## config.mk

```make
export PLATFORM = asap7
export DESIGN_NAME = pixel_coord_scaler
export DESIGN_NICKNAME = d
export VERILOG_FILES = /design/src/rtl/vga_pkg.sv /design/src/rtl/scaled_axis_counter.sv /design/src/rtl/pixel_coord_scaler.sv
export SDC_FILE = /design/constraint.sdc
export NUM_CORES = 1
export LEC_CHECK = 0
export ABC_AREA = 1
export BUFFER_PORTS_ARGS = -buffer_cell BUFx2_ASAP7_75t_R
export CAP_MARGIN = 0
export CORE_ASPECT_RATIO = 0.75
export CORE_MARGIN = 3
export CORE_UTILIZATION = 30
export CORNER = BC
export CTS_CLUSTER_SIZE = 20
export DETAILED_ROUTE_END_ITERATION = 10
export GPL_TIMING_DRIVEN = 0
export HOLD_SLACK_MARGIN = 3.0
export PLACE_DENSITY = 0.58
export SYNTH_ARGS = -nofsm -noshare
export SYNTH_HDL_FRONTEND = slang
export SYNTH_SLANG_ARGS = --single-unit
```

## constraint.sdc

```tcl
# times in ps, capacitances in fF
create_clock -name clk_i -period 300 [get_ports clk_i]
set_input_delay 45 -clock clk_i [delete_from_list [all_inputs] [get_ports clk_i]]
set_output_delay 45 -clock clk_i [all_outputs]
set_load 10 [all_outputs]
```

## src/rtl/vga_pkg.sv

```systemverilog
// Shared VGA timing package: coordinate types and default visible area.
package vga_pkg;
  localparam int X_W          = 12;
  localparam int Y_W          = 12;
  localparam int H_ACTIVE_DEF = 640;
  localparam int V_ACTIVE_DEF = 480;

  typedef logic [X_W-1:0] x_coord_t;
  typedef logic [Y_W-1:0] y_coord_t;
endpackage

```

## src/rtl/scaled_axis_counter.sv

```systemverilog
// One coordinate axis: raw count, replication sub-counter, scaled count.
module scaled_axis_counter #(
  parameter int W     = 12,
  parameter int SCALE = 1
) (
  input  logic         clk_i,
  input  logic         rst_ni,
  input  logic         clr_i,
  input  logic         step_i,
  output logic [W-1:0] cnt_o,
  output logic [W-1:0] scnt_o,
  output logic [W-1:0] cnt_nxt_o
);
  localparam int SW = (SCALE > 1) ? $clog2(SCALE) : 1;
  localparam logic [SW-1:0] SUB_MAX = SW'(SCALE - 1);

  logic [W-1:0]  r_cnt, r_scnt;
  logic [SW-1:0] r_sub;
  logic [W-1:0]  w_cnt_nxt, w_scnt_nxt;
  logic [SW-1:0] w_sub_nxt;

  always_comb begin
    w_cnt_nxt  = r_cnt;
    w_scnt_nxt = r_scnt;
    w_sub_nxt  = r_sub;
    if (clr_i) begin
      w_cnt_nxt  = '0;
      w_scnt_nxt = '0;
      w_sub_nxt  = '0;
    end else if (step_i) begin
      if (r_cnt == '1) begin
        // raw overflow realigns the scaled path to zero
        w_cnt_nxt  = '0;
        w_scnt_nxt = '0;
        w_sub_nxt  = '0;
      end else begin
        w_cnt_nxt = r_cnt + W'(1);
        if (r_sub == SUB_MAX) begin
          w_sub_nxt  = '0;
          w_scnt_nxt = r_scnt + W'(1);
        end else begin
          w_sub_nxt = r_sub + SW'(1);
        end
      end
    end
  end

  always_ff @(posedge clk_i or negedge rst_ni) begin
    if (!rst_ni) begin
      r_cnt  <= '0;
      r_scnt <= '0;
      r_sub  <= '0;
    end else begin
      r_cnt  <= w_cnt_nxt;
      r_scnt <= w_scnt_nxt;
      r_sub  <= w_sub_nxt;
    end
  end

  assign cnt_o     = r_cnt;
  assign scnt_o    = r_scnt;
  assign cnt_nxt_o = w_cnt_nxt;
endmodule

```

## src/rtl/pixel_coord_scaler.sv

```systemverilog
// Raw and scaled pixel coordinates with active/start-of-frame flags.
module pixel_coord_scaler
  import vga_pkg::*;
#(
  parameter int X_WIDTH     = $bits(x_coord_t),
  parameter int Y_WIDTH     = $bits(y_coord_t),
  parameter int H_ACTIVE    = H_ACTIVE_DEF,
  parameter int V_ACTIVE    = V_ACTIVE_DEF,
  parameter int SCALE_X     = 1,
  parameter int SCALE_Y     = 1,
  parameter int FRAME_WIDTH = 8
) (
  input  logic                   clk_i,
  input  logic                   rst_ni,
  input  logic                   enable_i,
  input  logic                   eol_i,
  input  logic                   eof_i,
  output logic [X_WIDTH-1:0]     x_o,
  output logic [Y_WIDTH-1:0]     y_o,
  output logic [X_WIDTH-1:0]     sx_o,
  output logic [Y_WIDTH-1:0]     sy_o,
  output logic                   active_o,
  output logic                   sof_o,
  output logic [FRAME_WIDTH-1:0] frame_o
);
  if (SCALE_X < 1) begin : g_bad_sx
    $error("SCALE_X must be >= 1");
  end
  if (SCALE_Y < 1) begin : g_bad_sy
    $error("SCALE_Y must be >= 1");
  end
  if (64'(H_ACTIVE) > (64'd1 << X_WIDTH)) begin : g_bad_h
    $error("H_ACTIVE exceeds X range");
  end
  if (64'(V_ACTIVE) > (64'd1 << Y_WIDTH)) begin : g_bad_v
    $error("V_ACTIVE exceeds Y range");
  end

  localparam logic [X_WIDTH:0] H_LIM = (X_WIDTH + 1)'(H_ACTIVE);
  localparam logic [Y_WIDTH:0] V_LIM = (Y_WIDTH + 1)'(V_ACTIVE);

  logic                   w_x_clr, w_x_step, w_y_clr, w_y_step;
  logic [X_WIDTH-1:0]     w_x_nxt;
  logic [Y_WIDTH-1:0]     w_y_nxt;
  logic                   r_active, r_sof;
  logic [FRAME_WIDTH-1:0] r_frame;

  assign w_x_clr  = enable_i & eol_i;
  assign w_x_step = enable_i & ~eol_i;
  assign w_y_clr  = enable_i & eof_i;
  assign w_y_step = enable_i & eol_i & ~eof_i;

  scaled_axis_counter #(
    .W     (X_WIDTH),
    .SCALE (SCALE_X)
  ) u_x_axis (
    .clk_i     (clk_i),
    .rst_ni    (rst_ni),
    .clr_i     (w_x_clr),
    .step_i    (w_x_step),
    .cnt_o     (x_o),
    .scnt_o    (sx_o),
    .cnt_nxt_o (w_x_nxt)
  );

  scaled_axis_counter #(
    .W     (Y_WIDTH),
    .SCALE (SCALE_Y)
  ) u_y_axis (
    .clk_i     (clk_i),
    .rst_ni    (rst_ni),
    .clr_i     (w_y_clr),
    .step_i    (w_y_step),
    .cnt_o     (y_o),
    .scnt_o    (sy_o),
    .cnt_nxt_o (w_y_nxt)
  );

  // flags track the next coordinates so they line up with x_o/y_o
  always_ff @(posedge clk_i or negedge rst_ni) begin
    if (!rst_ni) begin
      r_active <= 1'b1;
      r_sof    <= 1'b1;
      r_frame  <= '0;
    end else begin
      r_active <= ({1'b0, w_x_nxt} < H_LIM) &&
                  ({1'b0, w_y_nxt} < V_LIM);
      r_sof    <= (w_x_nxt == '0) && (w_y_nxt == '0);
      if (enable_i && eof_i) begin
        r_frame <= r_frame + FRAME_WIDTH'(1);
      end
    end
  end

  assign active_o = r_active;
  assign sof_o    = r_sof;
  assign frame_o  = r_frame;
endmodule

```

# Word-level counts from Yosys, hierarchy flattened
# Cells that the tools add are included.
dict set report totals {
  register_bits 60
  out_inout_bits 58
}
dict set report classes {
  addsub 7
  magnitude_cmp 2
  n_eq_ne 4
  n_mux 22
  bitwise_logic 6
  reduce_logical 9
}
# operator count
set ops {}
lappend ops {{$mux W12} 14}
lappend ops {{$add A12 B1 Y12 const B} 4}
lappend ops {{$eq A12 B12 Y1 const B} 2}
lappend ops {{$logic_not A12 Y1} 2}
lappend ops {{$lt A12 B10 Y1 const B} 1}
lappend ops {{$lt A12 B9 Y1 const B} 1}
lappend ops {{$add A8 B1 Y8 const B} 1}
lappend ops {{$mux W1} 8}
lappend ops {{$ne A3 B2 Y1 const B} 2}
lappend ops {{$and A1 B1 Y1} 4}
lappend ops {{$reduce_and A2 Y1} 2}
lappend ops {{$reduce_bool A2 Y1} 2}
lappend ops {{$logic_and A1 B1 Y1} 3}
lappend ops {{$add A1 B1 Y1 const B} 2}
lappend ops {{$not A1 Y1} 2}

# Logic depth before layout (Yosys ltp)
# Gate-level depths: netlist (run 1).
dict set report logic_depth {
  word_depth 6
  ltp_mapped 11
}

# Hierarchy
# Synthesis (run 1) repeated with hierarchy kept, for this count alone.
dict set report unflattened {
  hier_cells 398
  area_unflattened_um2 53.844
}
# module instances cells_each area_per_inst_um2 seq_area_each_um2
set by_module_without_submodules {}
lappend by_module_without_submodules {scaled_axis_counter 2 160 21.783 9.098}
lappend by_module_without_submodules {pixel_coord_scaler 1 78 10.279 3.791}

# Worst setup path after synthesis (run 1)
# Ideal clock, no wire load.
dict set report synth_path {
  path_type {flip-flop to flip-flop}
  start {register u_x_axis.r_cnt[6] (netlist: u_x_axis.cnt_o[6])}
  end {register r_sof (netlist: sof_o)}
  setup_time_ps 14.8
  arrival_time_ps 205.5
  t_required_ps 285.2
  setup_slack_ps 79.7
  stages_incl_launch_ff 11
  n_path_buf 0
  period_less_slack_ps 220.3
  cell_sequence {DFFASRHQNx1 -> INVx1 -> NAND2x1 -> INVx1 -> NAND2x2 -> OAI21x1 -> NAND2x1 -> NAND2x1 -> NOR2x1 -> NAND2x1 -> NOR2x2}
}
dict set report synth_between {
  elab_chain_len 6
}
# element line_no
set synth_rtl {}
lappend synth_rtl {{from (decl)} scaled_axis_counter.sv:17} ;# logic [W-1:0] r_cnt, r_scnt;
lappend synth_rtl {{from (signal assigned)} scaled_axis_counter.sv:54} ;# r_cnt <= w_cnt_nxt;
lappend synth_rtl {{$add A12 B1 Y12 / $eq A12 B12 Y1 (equally long branches)} {scaled_axis_counter.sv:37, scaled_axis_counter.sv:31}}
lappend synth_rtl {{$mux W12} scaled_axis_counter.sv:31} ;# if (r_cnt == '1) begin
lappend synth_rtl {{$mux W12 *} scaled_axis_counter.sv:30} ;# end else if (step_i) begin
lappend synth_rtl {{$mux W12 *} scaled_axis_counter.sv:26} ;# if (clr_i) begin
lappend synth_rtl {{$logic_not A12 Y1 *} pixel_coord_scaler.sv:88} ;# r_sof <= (w_x_nxt == '0) && (w_y_nxt == '0);
lappend synth_rtl {{$logic_and A1 B1 Y1 *} pixel_coord_scaler.sv:88}
lappend synth_rtl {{to (signal assigned)} pixel_coord_scaler.sv:88}
lappend synth_rtl {{to (decl)} pixel_coord_scaler.sv:45} ;# logic r_active, r_sof;
# Every way passes the cells marked *; elsewhere a longest branch is shown, timed or not.
# A chain may end at the register's enable or synchronous reset.

# Worst setup path after layout (run 1)
dict set report layout_path {
  start {register u_x_axis.r_cnt[0] (netlist: u_x_axis.cnt_o[0])}
  end {register u_x_axis.r_scnt[6] (netlist: u_x_axis.scnt_o[6])}
}
dict set report layout_between {
  elab_chain_len 4
}
# element line_no
set layout_rtl {}
lappend layout_rtl {{$eq A12 B12 Y1 *} scaled_axis_counter.sv:31}
lappend layout_rtl {{$mux W12} scaled_axis_counter.sv:31}
lappend layout_rtl {{$mux W12} scaled_axis_counter.sv:30}
lappend layout_rtl {{$mux W12} scaled_axis_counter.sv:26}
lappend layout_rtl {{to (signal assigned)} scaled_axis_counter.sv:55} ;# r_scnt <= w_scnt_nxt;
lappend layout_rtl {{to (decl)} scaled_axis_counter.sv:17}
# Every way passes the cells marked *; elsewhere a longest branch is shown, timed or not. The select of a mux whose other input is x is not followed.

==> impl_metrics.yaml, run 1 <==
yosys:
  synthFlopType: "DFFASRHQNx1"
  synth_cell_type_count: 28
  synthTopCellsByCount: "INVx1, NAND2x1, DFFASRHQNx1"
  synth_top_area_share: 0.410
  netlist_instances: 412
  seq_area_frac_synth: 0.410
  synth_area_per_cell_um2: 0.130
  synth-seq-cells: 58
  synth_area_um2: 53.7
  ys_top_cells_by_area: "DFFASRHQNx1, NAND2x1, NOR2x1, INVx1, OAI21x1"
  synth_top_cell_by_area: "DFFASRHQNx1"
  synthArstFlopShare: 1.00
  yosysWarnings: 1
  yosysMostFrequentCell: "INVx1"
routing:
  post_drt_wl_per_cell_um: 1.89
  via_per_inst: 5.92
  drt_iter0_markers: 69
  ant_nets: 0
  drtPass1Iterations: 4
  drt-total-wl_mm: 1.19
  drcViolationCount: 0
  via_count: 3725
clock_tree:
  cts_root_buf: "BUFx4"
  clk_pin_slew_ps: 14
  cts_max_level: 3
  insertion_delay_ps: 46
  cts_resized: 0
  cts_tree: "built"
  holdBufCountCts: 0
  cts_num_sinks: 58
  cts_setup_buffers: 0
  numCtsBuffers: 9
  clockBufferDepth: 2
sta:
  worst_pin_slew_ps: 210
  min_period_ps: 232
  final.setup.tns_ps: 0
  setup_viol: 0
  skew_ps: 2.83
  min_period_over_period: 0.773
  worst_slack_ps: 68.0
  fmaxAchievable_mhz: 4310
  hold_viol_final: 0
  finalMaxSlewViolations: 0
  slew_headroom: 0.344
  rsz0062_at_grt: "no"
run:
  drv_cap: 0
die:
  die_y_um: 17.6
  num_rows: 42
  pin_count: 63
  die_x_um: 21.4
  initial_utilization: 0.308
  fp.coreArea_um2: 175
  die_area_um2: 377
critical_path:
  crit_fanout: 8
  criticalPathCategory: "reg2reg"
  crit_chain: "NOR2x1, NAND2x1, NOR3x1, AOI21x1, INVx1, AO21x1, AOI21x1"
  critPathLaunchType: "register"
  critPathSlowestCell: "DFFASRHQNx1"
  setup.worst_path.end_class: "register"
  cpPeakStageDelay_ps: 52
  arrival_ps: 265
  crit_top_cell: "AOI21x1"
  cp.required_ps: 333
outcome:
  status: "finished, final reports clean"
placement:
  post-dp-hpwl_um: 946
  detailedPlace.worstSlack_ps: 62.5
  gp_congestion: 0.523
  dp.cells: 614
  portBuffers: 61
global_routing:
  grt_pass1_wl_mm: 1.87
  grt_max_degree: 59
  grtUsageTotal: 0.0393
  grt_pass1_vias: 3518
  grt-ovfl-total: 0
power:
  leakage_nw: 31.7
  power_density_nw_per_um2: 13800
  peakVddDrop_mv: 5.32
layout:
  nNetsFinal: 546
  fillCellCount: 904
  drive_above_1_share: 0.231
  antenna_cells: 0
  area_growth_pct: 21.3
  instances_no_fill: 629
worst_hold_path:
  hold_path.class: "in2reg"
[cells by family (layout without fill, tap and decap cells)]
logic type,Yosys count,in the layout,synth area share
and+or+nand+nor,176,176,0.331
DFF,58,58,0.410
buffers and inverters,98,174,0.0872
other,1,58,0.000815
xor gates and xnor gates,10,10,0.0299
AOI/OAI and AO/OA,69,69,0.142
[flip-flops by register name, indices dropped and copies added (netlist names)]
name,flops
u_x_axis.scnt_o,12
frame_o,8
u_x_axis.cnt_o,12
sof_o,1
u_y_axis.cnt_o,12
active_o,1
u_y_axis.scnt_o,12
[metal layers]
metal  vias up  global-route usage  wire length [µm]
M1        1456                   -                 -
M5           0             0.00853                30
M6           0                   0                 0
M3         156              0.0728               535
M7           -                   0                 0
M2        2073              0.0873               498
M4          40              0.0229               127
[worst paths after layout]
check	from	to	slack (ps)	cells after the start
max	u_x_axis.cnt_o[0]	u_x_axis.scnt_o[6]	68	7
max reg2reg	u_x_axis.cnt_o[0]	u_x_axis.scnt_o[6]	68	7
min reg2reg	u_y_axis.scnt_o[9]	u_y_axis.scnt_o[9]	42	1
max in group asynchronous	rst_ni	sof_o	182	1
min	enable_i	u_x_axis.scnt_o[7]	22	3
min in group asynchronous	rst_ni	u_x_axis.scnt_o[1]	38	1
[critical path, delay by kind of cell, from the launching register on]
kind                   cells  cell delay (ps)
AND/OR/NAND/NOR            3               73
AO/OA/AOI/OAI              3               60
flip-flops                 1               52
buffers and inverters      1               31
[final cells by class]
class                      count  area, µm²  share of cell area
buffer                         3      0.335             0.00515
clock buffer                  15       2.04              0.0314
inverter                      95       4.34              0.0667
multi-input combinational    255       27.0               0.414
sequential                    58       22.0               0.338
tap                           84       2.45              0.0376
tie                           58       2.54              0.0390
timing repair buffer          61       4.45              0.0683
[power breakdown]
group | switching, W | internal, W | total (W)
logic | 0.000231 | 0.000102 | 0.000334
registers | 0.0000380 | 0.000248 | 0.000286
clock network | 0.000108 | 0.000172 | 0.000280
total | 0.000378 | 0.000522 | 0.000900
[cell usage in the layout, fill, tap and decap left out, types with 4 or more instances in the layout]
master        n
AND2x2        9
AND3x1       14
DFFASRHQNx1  58
AO21x1       13
NOR2x1       52
BUFx4         9
OA21x2        5
NAND2x2       5
XOR2x2       10
NOR3x1       11
OR4x1         6
INVx2         6
TIEHIx1      58
INVx1        88
AOI21x1      23
OAI21x1      26
NAND2x1      62
NOR2x2        7
NAND3x1       4
BUFx2        63
[stage by stage]
step | instance area, µm² | total power (W) | utilization | hold slack (ps)
final | 65.1 | 0.000900 | 0.373 | 21.8
after global routing | 65.1 | 0.000936 | 0.373 | 20.2
after CTS | 65.1 | 0.000912 | 0.373 | 19.5
after detailed placement | 63.1 | 0.000630 | 0.361 | 41.9
after global placement | 63.1 | 0.000628 | 0.361 | 40.4
after floorplan | 56.2 | 0.000559 | - | 19.2
(Power assumes the default switching activity.)
==> run 2, diff against run 1 <==
- PLACE_DENSITY: 0.58 -> 0.6
- clock period: 300 -> 210 ps (I/O delays scaled with it)
==> run 2 against run 1 <==
Sequential cell count is the same. Clock skew grew 0.39 ps. Sequential power grew 43%. Critical endpoint is now sof_o.
==> impl_metrics.yaml, run 2 (synthesized netlist as in run 1, its figures left out) <==
critical_path:
  r2r-start: "u_y_axis.cnt_o[2]"
  cp.buffers_inverters: 1
  crit_chain: "NOR2x1, NAND2x2, NOR2x2, NAND2x1, INVx1, OAI21x1, NAND2x1, NOR3x1, NAND2x1, NOR2x2"
  criticalPathCategory: "reg2reg"
  critPathLaunchType: "register"
  crit_top_cell: "NAND2x1"
  arrival_ps: 234
  critPathSlowestCell: "DFFASRHQNx1"
  r2r_cells: 10
  path_depth: 10
  setup.worst_path.end_class: "register"
  cp.required_ps: 242
  r2r_end: "sof_o"
  cp-startpoint: "u_y_axis.cnt_o[2]"
  crit_family: "simple AND/OR/NAND/NOR gates"
  crit_end: "sof_o"
  ff2ff_setup_slack_ps: 8
  crit_fanout: 6
  cpPeakStageDelay_ps: 49
die:
  initial_utilization: 0.308
  fp.coreArea_um2: 175
  die_x_um: 21.4
  pin_count: 63
  num_rows: 42
  die_y_um: 17.6
  die_area_um2: 377
global_routing:
  grt-ovfl-total: 0
  grtUsagem4: 0.0249
  grtUsageTotal: 0.0394
  grt-busiest-layer: "M2"
  grtUsagem2: 0.0824
  grt_max_degree: 59
  grt_pass1_wl_mm: 1.88
  gr-usage-m3: 0.0730
  grt_pass1_vias: 3636
clock_tree:
  holdBufCountCts: 0
  clk_pin_slew_ps: 16
  cts_root_buf: "BUFx4"
  insertion_delay_ps: 47
  cts_max_level: 3
  cts_tree: "built"
  clockBufferDepth: 2
  numCtsBuffers: 9
  cts_num_sinks: 58
placement:
  portBuffers: 61
  post-dp-hpwl_um: 938
  detailedPlace.worstSlack_ps: -15.2
  gp_congestion: 0.527
sta:
  setup_viol: 0
  worst_pin_slew_ps: 203
  skew_ps: 3.22
  final.setup.tns_ps: 0
  worst_slack_ps: 8.05
  min_period_ps: 202
  rsz0062_at_grt: "no"
  min_period_over_period: 0.962
  finalMaxSlewViolations: 0
  fmaxAchievable_mhz: 4950
  hold_viol_final: 0
  slew_headroom: 0.367
power:
  power_density_nw_per_um2: 19200
  swShare: 0.420
  p_sw_w: 0.000541
  seqPwrFrac: 0.317
  peakVddDrop_mv: 6.04
  p_int_w: 0.000747
  leakage_nw: 34.4
  p_clk_frac: 0.306
  pwr-share-comb: 0.377
layout:
  fillCellCount: 884
  final_cell_mix: "INVx1, BUFx2, NAND2x1, DFFASRHQNx1, TIEHIx1"
  drive_above_1_share: 0.276
  antenna_cells: 0
  area_growth_pct: 25.3
  final_core_utilization: 0.385
  layout_commonest_cell: "INVx1"
  nNetsFinal: 565
outcome:
  status: "finished, final reports clean"
routing:
  wl_m2_um: 470
  via_per_inst: 5.73
  drcViolationCount: 0
  drt-total-wl_mm: 1.19
  post_drt_wl_per_cell_um: 1.84
  drt_iter0_markers: 69
  wl_m3_um: 543
  wl_m4_um: 124
  via_count: 3718
  ant_nets: 0
  drtPass1Iterations: 3
run:
  drv_cap: 0
worst_hold_path:
  hold_path.class: "in2reg"
==> run 2: changes by cell type in the layout (fill, tap and decap cells not counted) <==
| cell | before | now |
|---|---|---|
| BUFx8 | 2 | 3 |
| NOR2x2 | 7 | 11 |
| NAND2x2 | 5 | 8 |
| INVx1 | 88 | 85 |
| NOR2x1 | 52 | 48 |
| BUFx3 | 0 | 19 |
| INVx2 | 6 | 9 |
| BUFx2 | 63 | 64 |
| NAND2x1 | 62 | 59 |
| BUFx12 | 3 | 2 |
==> run 2: repair_timing <==
item,in CTS,in global routing
pin swaps,6,4
setup endpoints to repair,13,8
resized for setup,5,2
setup buffers,9,10
==> run 2: area by class of cell <==
type,instances,area [µm²],share of cell area
tap,84,2.45,0.0364
inverter,95,4.39,0.0653
tie,58,2.54,0.0377
clock buffer,16,2.06,0.0306
multi-input combinational,255,27.4,0.407
timing repair buffer,80,6.11,0.0909
buffer,3,0.335,0.00499
sequential,58,22.0,0.327
==> run 2: power groups by stage <==
stage	logic (W)	registers, W	clock network, W
2_1_floorplan	0.000390	0.000410	0
3_3_place_gp	0.000482	0.000416	0
3_5_place_dp	0.000484	0.000417	0
4_1_cts	0.000492	0.000409	0.000403
5_1_grt	0.000508	0.000412	0.000415
6_report	0.000486	0.000408	0.000394
==> run 2: worst min-delay path by stage <==
stage	startpoint	to	cells after the start
floorplan	rst_ni	active_o	0
global placement	u_y_axis.scnt_o[9]	u_y_axis.scnt_o[9]	1
detailed placement	u_y_axis.scnt_o[9]	u_y_axis.scnt_o[9]	1
CTS	enable_i	u_x_axis.scnt_o[7]	3
global route	enable_i	u_x_axis.scnt_o[7]	3
finish	enable_i	u_x_axis.scnt_o[7]	3
==> run 2: worst reg2reg max path, stage by stage (launching register included) <==
cell and delay (ps):
DFFASRHQNx1 49, NOR2x1 18, NAND2x2 19, NOR2x2 19
NAND2x1 18, INVx1 9, OAI21x1 16, NAND2x1 12
NOR3x1 10, NAND2x1 11, NOR2x2 8
==> run 2: routing by layer <==
layer  vias to the layer above  share of wire
M1                        1495              -
M4                          52           0.10
M2                        2029           0.39
M5                           0          0.045
M3                         142           0.46
M6                           0              0
M7                           -              0
==> run 2: stage by stage <==
stage          cell area, µm²  total power, W  cells  hold WS, ps
4_1_cts                  66.2         0.00130    639         7.16
3_3_place_gp             63.1        0.000899    614         40.4
3_5_place_dp             63.1        0.000901    614         41.0
5_1_grt                  67.2         0.00134    649         7.13
6_report                 67.2         0.00129    649         9.85
2_1_floorplan            56.2        0.000799    469         5.71
==> run 3, diff against run 2 <==
- clock period: 210 -> 185 ps (I/O delays scaled with it)
==> run 3 against run 2 <==
The flow now finishes with violations (negative setup slack). Global-route usage is essentially flat. Maximum frequency up 1.6%. Count of clock-buffer cells in the layout shrank 2. Via count increased by 4.9%. Worst hold slack improved by 9.2 ps. Routed wire length grew 4.1%.
==> impl_metrics.yaml, run 3 (synthesized netlist as in run 1, its figures left out) <==
outcome:
  violations: "negative setup slack"
  status: "finished, violations left"
sta:
  worst_slack_ps: -13.7
  worst_pin_slew_ps: 205
  min_period_ps: 199
  hold_viol_final: 0
  fmaxAchievable_mhz: 5030
  rsz0062_at_grt: "yes"
  setup_viol: 15
  finalMaxSlewViolations: 0
  skew_ps: 3.25
  min_period_over_period: 1.07
  hold_slack_ps: 19.1
  slew_headroom: 0.359
  final.setup.tns_ps: -115
clock_tree:
  cts_num_sinks: 58
  clockBufferDepth: 2
  cts_root_buf: "BUFx4"
  clk_pin_slew_ps: 16
  cts_max_level: 3
  numCtsBuffers: 9
  cts_tree: "built"
  insertion_delay_ps: 46
routing:
  post_drt_wl_per_cell_um: 1.84
  drcViolationCount: 0
  drt_iter0_markers: 97
  via_count: 3900
  ant_nets: 0
  via_per_inst: 5.78
  drtPass1Iterations: 4
  drt-total-wl_mm: 1.24
die:
  num_rows: 42
  initial_utilization: 0.308
  pin_count: 63
  fp.coreArea_um2: 175
  die_area_um2: 377
  die_y_um: 17.6
  die_x_um: 21.4
layout:
  multi_input_area_um2: 27.7
  nNetsFinal: 592
  area_growth_pct: 30.9
  regArea_um2: 22.0
  fillCellCount: 915
  drive_above_1_share: 0.325
  final_cell_mix: "INVx1, BUFx2, DFFASRHQNx1, TIEHIx1, NAND2x1"
  antenna_cells: 0
  layout_commonest_cell: "INVx1"
run:
  drv_cap: 0
global_routing:
  grt_pass1_wl_mm: 1.90
  grt_pass1_vias: 3625
  grt-ovfl-total: 0
  grt_max_degree: 59
  grtUsageTotal: 0.0399
critical_path:
  ff2ff_setup_slack_ps: -14
  r2r_cells: 11
  arrival_ps: 240
  crit_fanout: 4
  critPathLaunchType: "register"
  r2r-start: "u_y_axis.cnt_o[2]"
  criticalPathCategory: "reg2reg"
  setup.worst_path.end_class: "register"
  r2r_end: "sof_o"
  cp.required_ps: 226
worst_hold_path:
  hold_depth: 4
  hold_path.class: "in2reg"
  hp-start: "enable_i"
  min_to: "u_x_axis.scnt_o[7]"
power:
  peakVddDrop_mv: 6.63
  leakage_nw: 38.8
  power_density_nw_per_um2: 20800
placement:
  gp_congestion: 0.520
  portBuffers: 61
  post-dp-hpwl_um: 955
==> run 3: metal layers <==
layer | global-route usage | wire length, µm
M7 | 0 | 0
M6 | 0 | 0
M5 | 0.00917 | 34
M4 | 0.0242 | 139
M3 | 0.0749 | 568
M2 | 0.0865 | 499
==> run 3: final cells by class <==
| class | count | area share |
|---|---|---|
| clock inverters | 1 | 0.00104 |
| plain buffers | 3 | 0.00643 |
| inverters | 95 | 0.0641 |
| repair buffers | 107 | 0.127 |
| flip-flops and latches | 58 | 0.313 |
| multi-input cells | 255 | 0.394 |
| well taps | 84 | 0.0349 |
| tie cells | 58 | 0.0361 |
| clock buffers | 14 | 0.0243 |
==> run 3: report_power, final <==
part	total (W)	switching, W	internal [W]
sequential	0.000461	0.0000590	0.000402
clock	0.000406	0.000177	0.000229
combinational	0.000594	0.000395	0.000199
total	0.00146	0.000631	0.000829
==> run 3: metrics by stage <==
stage,worst slack [ps],instances,cell area (µm²),power [W],util
3_5_place_dp,-38.1,614,63.5,0.00104,0.364
5_1_grt,-21.6,675,70.3,0.00152,0.403
6_report,-13.7,675,70.3,0.00146,0.403
2_1_floorplan,-23.1,469,56.6,0.000920,-
3_3_place_gp,-37.0,614,63.5,0.00103,0.364
4_1_cts,-13.1,664,68.8,0.00147,0.394
==> run 3: worst max-delay path by stage <==
stage               endpoint               from  slack [ps]  cells past startpoint
floorplan           active_o  u_y_axis.cnt_o[0]         -23                     10
global placement       sof_o  u_y_axis.cnt_o[0]         -37                      9
detailed placement     sof_o  u_y_axis.cnt_o[0]         -38                     10
CTS                    sof_o  u_x_axis.cnt_o[1]         -13                      9
global route           sof_o  u_y_axis.cnt_o[2]         -22                     10
finish                 sof_o  u_y_axis.cnt_o[2]         -14                     11
==> run 3: what timing repair did <==
item / CTS / global route
resized for setup: 9 / 14
pin swaps: 17 / 25
endpoints found under the hold margin: 1 / 0
setup endpoints to repair: 29 / 23
hold buffers: 1 / 0
setup buffers: 34 / 11
==> run 3: critical path, stage by stage (launching register included) <==
cell and delay (ps):
DFFASRHQNx1 46, NOR2x1 18, NAND2x2 19, BUFx6f 16, BUFx3 12, NOR3x1 9
AOI21x1 12, NAND2x1 11, NAND2x1 14, NOR2x1 12, NAND2x1 14, NOR2x2 8
